==> src/rtl/alu_share_arbiter.sv <==
// Round-robin arbiter that time-shares one combinational ALU between two
// valid/ready requesters, returning each result on the winner's response channel.
module alu_share_arbiter #(
    parameter int width = 32
) (
    input  logic             clk,
    input  logic             rst,

    input  logic             r0_valid,
    output logic             r0_ready,
    input  logic [width-1:0] r0_SrcA,
    input  logic [width-1:0] r0_SrcB,
    input  logic [2:0]       r0_ALUControl,
    output logic             r0_rsp_valid,
    input  logic             r0_rsp_ready,
    output logic [width-1:0] r0_result,
    output logic             r0_zero,

    input  logic             r1_valid,
    output logic             r1_ready,
    input  logic [width-1:0] r1_SrcA,
    input  logic [width-1:0] r1_SrcB,
    input  logic [2:0]       r1_ALUControl,
    output logic             r1_rsp_valid,
    input  logic             r1_rsp_ready,
    output logic [width-1:0] r1_result,
    output logic             r1_zero,

    output logic [width-1:0] alu_SrcA,
    output logic [width-1:0] alu_SrcB,
    output logic [2:0]       alu_ALUControl,
    input  logic [width-1:0] alu_ALUResult,
    input  logic             alu_zero
);

    typedef enum logic [1:0] {
        IDLE = 2'd0,
        EXEC = 2'd1,
        RESP = 2'd2
    } state_t;

    state_t state, state_next;

    // Requester index encoding throughout: 0 = R0, 1 = R1.
    logic             prio;
    logic             gnt;
    logic             pick;
    logic             accept;
    logic             rsp_fire;

    logic [width-1:0] op_a;
    logic [width-1:0] op_b;
    logic [2:0]       op_ctl;

    logic [width-1:0] r0_res_q;
    logic [width-1:0] r1_res_q;
    logic             r0_zero_q;
    logic             r1_zero_q;
    logic             r0_rsp_q;
    logic             r1_rsp_q;

    // Arbitration: a lone requester always wins; a tie goes to prio.
    always_comb begin
        pick     = (r0_valid & r1_valid) ? prio : r1_valid;
        accept   = (state == IDLE) & (r0_valid | r1_valid);
        r0_ready = accept & ~pick;
        r1_ready = accept & pick;
        rsp_fire = (state == RESP) &
                   (gnt ? (r1_rsp_q & r1_rsp_ready) : (r0_rsp_q & r0_rsp_ready));
    end

    // NOTE: every signal assigned in always_comb gets a default first, so no
    // path through the case can leave it unassigned and infer a latch.
    always_comb begin
        state_next = state;
        case (state)
            IDLE: if (accept)   state_next = EXEC;
            EXEC:               state_next = RESP;
            RESP: if (rsp_fire) state_next = IDLE;
            default:            state_next = IDLE;
        endcase
    end

    // NOTE: sequential state uses non-blocking assignments so every register
    // samples pre-edge values regardless of statement order.
    always_ff @(posedge clk or posedge rst) begin
        if (rst) begin
            state <= IDLE;
        end else begin
            state <= state_next;
        end
    end

    // Operand registers feed the shared ALU directly, so its inputs only move on accept.
    always_ff @(posedge clk or posedge rst) begin
        if (rst) begin
            op_a   <= '0;
            op_b   <= '0;
            op_ctl <= '0;
            gnt    <= 1'b0;
        end else if (accept) begin
            op_a   <= pick ? r1_SrcA       : r0_SrcA;
            op_b   <= pick ? r1_SrcB       : r0_SrcB;
            op_ctl <= pick ? r1_ALUControl : r0_ALUControl;
            gnt    <= pick;
        end
    end

    // Per-requester result registers keep one side's result stable while the other runs.
    always_ff @(posedge clk or posedge rst) begin
        if (rst) begin
            r0_res_q  <= '0;
            r1_res_q  <= '0;
            r0_zero_q <= 1'b0;
            r1_zero_q <= 1'b0;
        end else if (state == EXEC) begin
            if (gnt) begin
                r1_res_q  <= alu_ALUResult;
                r1_zero_q <= alu_zero;
            end else begin
                r0_res_q  <= alu_ALUResult;
                r0_zero_q <= alu_zero;
            end
        end
    end

    // Response flags rise entering RESP; prio flips only when a response completes.
    always_ff @(posedge clk or posedge rst) begin
        if (rst) begin
            r0_rsp_q <= 1'b0;
            r1_rsp_q <= 1'b0;
            prio     <= 1'b0;
        end else if (state == EXEC) begin
            r0_rsp_q <= ~gnt;
            r1_rsp_q <= gnt;
        end else if (rsp_fire) begin
            r0_rsp_q <= 1'b0;
            r1_rsp_q <= 1'b0;
            prio     <= ~gnt;
        end
    end

    assign alu_SrcA       = op_a;
    assign alu_SrcB       = op_b;
    assign alu_ALUControl = op_ctl;

    assign r0_rsp_valid = r0_rsp_q;
    assign r1_rsp_valid = r1_rsp_q;
    assign r0_result    = r0_res_q;
    assign r1_result    = r1_res_q;
    assign r0_zero      = r0_zero_q;
    assign r1_zero      = r1_zero_q;

endmodule

==> config.mk <==
export PLATFORM = asap7
export DESIGN_NAME = alu_share_arbiter
export DESIGN_NICKNAME = d
export VERILOG_FILES = /design/src/rtl/alu_share_arbiter.sv
export SDC_FILE = /design/constraint.sdc
export NUM_CORES = 1
export LEC_CHECK = 0
export BUFFER_PORTS_ARGS = -buffer_cell BUFx2_ASAP7_75t_R
export CAP_MARGIN = 20
export CORE_MARGIN = 1.5
export CORE_UTILIZATION = 40
export CORNER = WC
export CTS_CLUSTER_DIAMETER = 15
export DETAILED_ROUTE_END_ITERATION = 16
export GPL_TIMING_DRIVEN = 0
export PLACE_DENSITY = 0.72
export SYNTH_ARGS = -nofsm -noshare
export SYNTH_HDL_FRONTEND = slang
export SYNTH_SLANG_ARGS = --single-unit
==> constraint.sdc <==
# times in ps, capacitances in fF
create_clock -name clk -period 1299 [get_ports clk]
set_input_delay 389.7 -clock clk [delete_from_list [all_inputs] [get_ports clk]]
set_output_delay 389.7 -clock clk [all_outputs]
set_load 0.5 [all_outputs]
-- Word level (Yosys, flattened, before mapping)
Cells that the tools add are included.
- bitwise logic cells: 11
- multiplexer cells: 11
- reduce and logical (&&, ||, !) cells: 6
- equality and inequality tests: 4
- operator list (cell ; number):
    32-bit 2-to-1 mux ; 2
    2-bit AND reduction ; 4
    1-bit bitwise AND ; 7
    2-bit case mux with 3 select lines ; 1
    1-bit 2-to-1 mux ; 5
    2-bit 2-to-1 mux ; 2
    2-bit inequality test (second input constant) ; 2
    3-bit 2-to-1 mux ; 1
    1-bit inverter ; 3
    2-bit by 1-bit == test with 1-bit output (second input constant) ; 1
    2-bit == test (second input constant) ; 1
    2-bit logical NOT ; 1
    2-bit nonzero test ; 1
    1-bit bitwise OR ; 1
- output and inout bits: 137
- bits in registers: 139

-- Logic depth before layout (Yosys ltp)
Gate-level depths: netlist of run 1.
- depth after elaboration: 5
- mapped depth: 6

-- Worst setup path before layout of run 1
No wires, ideal clock.
- path type: input to output
- start point: in r1_valid
- end point: out r0_ready
- required time: 909.3 ps
- stages: 4
- arrival time: 536.9 ps
- path buffers: 2
- path slack: 372.4 ps
- cells stage by stage: OA211x2 -> BUFx3 -> OA21x2 -> BUFx6f
- word-level cells in the longest chain between the ends: 4
- elaborated cells between the ends (all ways): 6
- classes of those cells: mux (1); bitwise (5)
- RTL lines (element ; RTL line ; text):
    start, declared ; 19 ; input logic r1_valid,
    1-bit bitwise AND ; 64 ; pick = (r0_valid & r1_valid) ? prio : r1_valid;
    1-bit 2-to-1 mux ; 64 ;
    1-bit inverter ; 66 ; r0_ready = accept & ~pick;
    1-bit bitwise AND (*) ; 66 ;
    end, declared ; 10 ; output logic r0_ready,
Mark *: on every way between the ends. The rest lies on a longest branch, timed or not.

-- Worst setup path in the final report of run 1
Same ends and word-level chain as after synthesis.

==> out/metrics.cfg, run 1 <==
[clock_tree]
cts_resized=0
cts.sinks=139
cts_tree=built
post-cts-setup-buffers=0
clkTransAtPathRegs_ps=24
root_buffer=BUFx4
holdBufCountCts=0
htree_levels=4
cts-buffers-inserted=17
cts_max_path_buffers=2
clk_latency_ps=124

[finish]
antenna_cells=0
drive_gt1_frac=0.442
fillers=1425
nets=1408
areaGrowthSynthToFinish_pct=36.1

[global_route]
grt_start_max_net_pins=34
track_usage=0.0968
first_global_vias=8406
grt_pass1_wl_um=4720
grt-ovfl-total=0

[synthesis]
syn_inst=765
syn_area_um2=108
synthTopCellsByArea=DFFASRHQNx1, OA21x2, INVx1
synth-seq-area-share=0.489
synth_warnings=1
ys_ff_latch=139
synth_area_per_cell_um2=0.141
ys_types=24
synth_top_cell_by_area=DFFASRHQNx1
synth_top_cell_area_share=0.489

[timing]
final-setup-viol-count=0
final.setup.worst_slack_ps=299
drv_slew=0
hold_viol=0
tns_ps=0
max_slew_margin=0.653
hold_ws_ps=83.4
tightestPinTransition_ps=111
final.min_clock_period_ps=1000
finalClockSkew_ps=8.76
max_freq_mhz=1000
fin_crit_sh=0.770
rsz0062_at_grt=false

[routing]
num_vias=9029
wirelength_um=3070
final_antenna_net_count=0
drt_iter0_drc=205
m2_length_um=1060
dr.pass1.iters=4
drc=0
vias_per_cell=6.60
wl_m4_um=461
dr_wl_m3_um=1310
routedWlPerCell_um=2.24

[die]
die_area_um2=377
core_um2=265
ios=310
die_w_um=19.4
initial_core_util=0.407
std_cell_rows=60
die_y_um=19.4

[placed_design]
portBuffers=309
gp_congestion=0.553
pre_cts_ws_ps=298
dp_hpwl_um=2470

[critical_path]
r2r_slack_ps=897
cpMaxStageDelayCell=OA211x2
reg2reg_to=alu_SrcA[25]$_DFFE_PP0P_
cp_data_arrival_time_ps=610
cp-end-kind=output port
cp_top_family=buffers and inverters
cpPeakStageDelay_ps=49
reg2regPathDepth=6
cp_common_cell=BUFx2
crit_buf_inv=4
start_kind=input pin
critPathKind=input pin to output port
crit_chain=BUFx2 -> OA211x2 -> BUFx3 -> OA21x2 -> BUFx6f -> BUFx2
timing.rr.start=state[0]$_DFFE_PP0P_
cp_max_fo=10
cp.required_ps=909

[power]
leakage_nw=1310
powerDensity_nw_per_um2=3990
power.total_mw=0.586
vdd_drop_max_uv=1630

[min_path]
min_from=r0_result[29]$_DFFE_PP0P_
min_path_type=flop to flop
hold_end=r0_result[29]$_DFFE_PP0P_
hold_path_depth=1

[run]
drv_cap=0

[status]
status=finished, final reports clean

## routing by layer
| layer | vias up | part of all wire | GRT usage |
|---|---|---|---|
| M1 | 3330 | - | - |
| M2 | 4796 | 0.35 | 0.211 |
| M3 | 730 | 0.43 | 0.171 |
| M4 | 173 | 0.15 | 0.0537 |
| M5 | 0 | 0.076 | 0.0466 |
| M6 | 0 | 0 | 0 |
| M7 | - | 0 | 0 |
## sequential cells by signal, summed over array words and instances (netlist names)
| register | flops |
|---|---|
| r0_rsp_valid | 1 |
| r1_result | 32 |
| r1_rsp_valid | 1 |
| r0_zero | 1 |
| r1_zero | 1 |
| prio | 1 |
| alu_SrcB | 32 |
| r0_result | 32 |
| alu_SrcA | 32 |
| gnt | 1 |
| state | 2 |
| alu_ALUControl | 3 |
## power breakdown
group,leakage [nW],switching [mW],internal (mW)
logic,856,0.142,0.143
registers,361,0.0236,0.180
clock network,97.3,0.0453,0.0506
## cell families after synthesis
| kind of cell | after synthesis | share of synthesized area |
|---|---|---|
| compound gates | 235 | 0.261 |
| buf+inv | 243 | 0.121 |
| flops | 139 | 0.489 |
| other cells | 1 | 0.000406 |
| simple gates | 147 | 0.128 |
## synth_stat cells
| cell type | n |
|---|---|
| INVx1 | 173 |
| DFFASRHQNx1 | 139 |
| OA21x2 | 81 |
| BUFx2 | 57 |
| NAND2x1 | 48 |
| OA22x2 | 46 |
| OAI21x1 | 46 |
| AND4x1 | 35 |
| AOI21x1 | 33 |
| OR4x1 | 33 |
| NOR2x1 | 23 |
| AO221x1 | 21 |
| BUFx3 | 9 |
| AND2x2 | 4 |
| AO21x1 | 3 |
| BUFx6f | 3 |
| OA211x2 | 3 |
| OR3x1 | 2 |
| AND3x1 | 1 |
| AOI211x1 | 1 |
| AOI22x1 | 1 |
| BUFx4 | 1 |
| OR2x2 | 1 |
| TIEHIx1 | 1 |
## area by class of cell
| class | count | area (µm²) | share of cell area |
|---|---|---|---|
| clock inverter | 13 | 1.97 | 0.0134 |
| buffer | 70 | 5.48 | 0.0374 |
| clock buffer | 19 | 3.65 | 0.0248 |
| inverter | 173 | 7.61 | 0.0519 |
| tie | 139 | 6.08 | 0.0414 |
| timing repair buffer | 313 | 23.8 | 0.162 |
| tap | 120 | 3.50 | 0.0238 |
| multi-input combinational | 382 | 42.0 | 0.286 |
| sequential | 139 | 52.7 | 0.359 |
## stage by stage
step	cells	instance area [µm²]	util
global route	1368	147	0.554
detailed placement	1336	141	0.533
global placement	1332	140	0.528
CTS	1368	147	0.554
finish	1368	147	0.554
floorplan	903	114	-
## how the worst max path moves through the flow
| stage | startpoint | to | cells past startpoint |
|---|---|---|---|
| final | r1_valid | r0_ready | 6 |
| after detailed placement | r1_valid | r0_ready | 6 |
| after floorplan | rst | alu_ALUControl[0]$_DFFE_PP0P_ | 1 |
| after CTS | r1_valid | r0_ready | 6 |
| after global routing | r1_valid | r0_ready | 6 |
| after global placement | rst | r1_result[26]$_DFFE_PP0P_ | 2 |
## layout by cell type (no fill, tap or decap), types with 2 or more instances in the layout
cell type	netlist	routed
BUFx2	57	367
INVx1	173	172
DFFASRHQNx1	139	139
TIEHIx1	1	139
OA21x2	81	81
NAND2x1	48	48
OAI21x1	46	46
OA22x2	46	46
AND4x1	35	35
OR4x1	33	33
AOI21x1	33	33
NOR2x1	23	23
AO221x1	21	21
BUFx10	0	17
BUFx3	9	9
AND2x2	4	4
INVx3	0	4
OA211x2	3	3
BUFx6f	3	3
AO21x1	3	3
INVx6	0	3
INVx5	0	3
BUFx16f	0	3
OR3x1	2	2
BUFx4	1	2
CKINVDCx6p67	0	2
No activity file was read; power rests on OpenSTA's default activity.
==> run 2: changes to the inputs <==
Settings changed: PLACE_DENSITY 0.72 to 0.75.
Clock period 1299 ps to 800 ps, I/O delays scaled along.
==> run 2 against run 1 <==
Wire length fell by 0.42%. Core utilization decreased by 0.094 points. Highest routed layer unchanged. First-iteration DRC count is 18% lower.
==> out/metrics.cfg, run 2 (same netlist as run 1, synthesis figures left out) <==
[critical_path]
reg2regPathDepth=6  ; unchanged
critPathKind=flop to output port
cpMaxStageDelayCell=DFFASRHQNx1
crit_buf_inv=3  ; -1
cp_data_arrival_time_ps=466  ; -144 ps
start_kind=flop
r2r_slack_ps=385  ; -512 ps
cp-end-kind=output port
reg2reg_to=alu_SrcA[24]$_DFFE_PP0P_
cp_max_fo=10  ; unchanged
crit_chain=OA211x2 -> BUFx3 -> OA21x2 -> BUFx6f -> BUFx2
cp.required_ps=560  ; -349 ps
cp_top_family=flip-flops
cpPeakStageDelay_ps=121  ; +72 ps
timing.rr.start=state[0]$_DFFE_PP0P_

[timing]
rsz0062_at_grt=false
max_slew_margin=0.548  ; -0.105
final.min_clock_period_ps=706
tns_ps=0  ; unchanged
max_freq_mhz=1420
drv_slew=0  ; unchanged
final-setup-viol-count=0  ; unchanged
finalClockSkew_ps=7.87  ; -0.891 ps
hold_viol=0  ; unchanged
hold_ws_ps=83.7  ; +0.349 ps
fin_crit_sh=0.883
tightestPinTransition_ps=145  ; +33.5 ps

[finish]
areaGrowthSynthToFinish_pct=35.9
mostFrequentLayoutCells=BUFx2, INVx1, DFFASRHQNx1, TIEHIx1, OA21x2
antenna_cells=0  ; unchanged
fillers=1434  ; +0.63%
layout_commonest_cell=BUFx2
nets=1406  ; -0.14%
drive_gt1_frac=0.441  ; -0.000896

[global_route]
grt_start_max_net_pins=54  ; +59%
grt_use_m3=0.170  ; -0.000697
grt-ovfl-total=0  ; unchanged
gr-max-usage-layer=M2
first_global_vias=8220  ; -2.2%
grt_pass1_wl_um=4640  ; -1.8%
track_usage=0.0953  ; -0.00157
use_m4=0.0487  ; -0.00497
gr-usage-m2=0.210  ; -0.000359

[run]
drv_cap=0  ; unchanged

[clock_tree]
cts_tree=built
post-cts-setup-buffers=0  ; unchanged
clk_latency_ps=123  ; about the same
holdBufCountCts=0  ; unchanged
root_buffer=BUFx4
cts.sinks=139  ; unchanged
cts_max_path_buffers=2  ; unchanged
cts_resized=0  ; unchanged
clkTransAtPathRegs_ps=24  ; about the same
htree_levels=4  ; unchanged
cts-buffers-inserted=17  ; unchanged

[min_path]
hold_path_depth=1  ; unchanged
min_path_type=flop to flop
min_from=r0_result[25]$_DFFE_PP0P_
hold_end=r0_result[25]$_DFFE_PP0P_

[die]
die_y_um=19.4  ; unchanged
initial_core_util=0.407  ; unchanged
std_cell_rows=60  ; unchanged
core_um2=265  ; unchanged
ios=310  ; unchanged
die_w_um=19.4  ; unchanged
die_area_um2=377  ; unchanged

[power]
vdd_drop_max_uv=2950  ; +81%
leakage_nw=1300  ; -0.74%
powerDensity_nw_per_um2=6470  ; +62%

[routing]
drt_iter0_drc=168  ; -18%
final_antenna_net_count=0  ; unchanged
drc=0  ; unchanged
routedWlPerCell_um=2.23  ; -0.28%
dr.pass1.iters=4  ; unchanged
num_vias=9084  ; +0.61%
vias_per_cell=6.65  ; +0.76%
wirelength_um=3050  ; -0.42%

[placed_design]
gp_congestion=0.549  ; -0.58%
portBuffers=309  ; unchanged
dp_hpwl_um=2450  ; -0.92%

[status]
status=finished, final reports clean

[run 2: metal layers]
metal / wire length, µm / vias to the layer above
M6: 0 / 0
M4: 433 / 180
M7: 0 / -
M1: - / 3326
M5: 218 / 0
M3: 1310 / 759
M2: 1090 / 4819
[run 2: power by group]
part | total [mW] | internal (mW) | switching [mW] | leakage, nW
Clock | 0.155 | 0.0820 | 0.0729 | 96.7
Combinational | 0.462 | 0.232 | 0.230 | 847
Sequential | 0.331 | 0.292 | 0.0391 | 361
[run 2: how the worst max path moves through the flow]
stage | end | from | slack (ps) | cells past startpoint
3_5_place_dp | r0_ready | r1_valid | 97 | 6
4_1_cts | r0_ready | state[0]$_DFFE_PP0P_ | 88 | 5
2_1_floorplan | r0_ready | r1_valid | 173 | 4
3_3_place_gp | r0_ready | r1_valid | 98 | 6
6_report | r0_ready | state[0]$_DFFE_PP0P_ | 94 | 5
5_1_grt | r0_ready | state[0]$_DFFE_PP0P_ | 74 | 5
[run 2: cell type report]
type                       instances  area [µm²]  area share
buffer                            70        5.48      0.0374
clock buffer                      19        3.65      0.0249
clock inverter                    13        2.16      0.0147
inverter                         173        7.64      0.0521
multi-input combinational        382        42.0       0.287
sequential                       139        52.7       0.360
tap                              120        3.50      0.0239
tie                              139        6.08      0.0415
timing repair buffer             311        23.3       0.159
[run 2: through the flow]
stage	power, mW	area, µm²	utilization	instances	setup slack (ps)
floorplan	0.644	114	-	903	173
global placement	0.794	140	0.528	1332	97.5
detailed placement	0.800	141	0.531	1334	97.0
CTS	0.955	147	0.553	1366	87.6
global route	0.987	147	0.553	1366	74.1
finish	0.948	147	0.553	1366	93.9
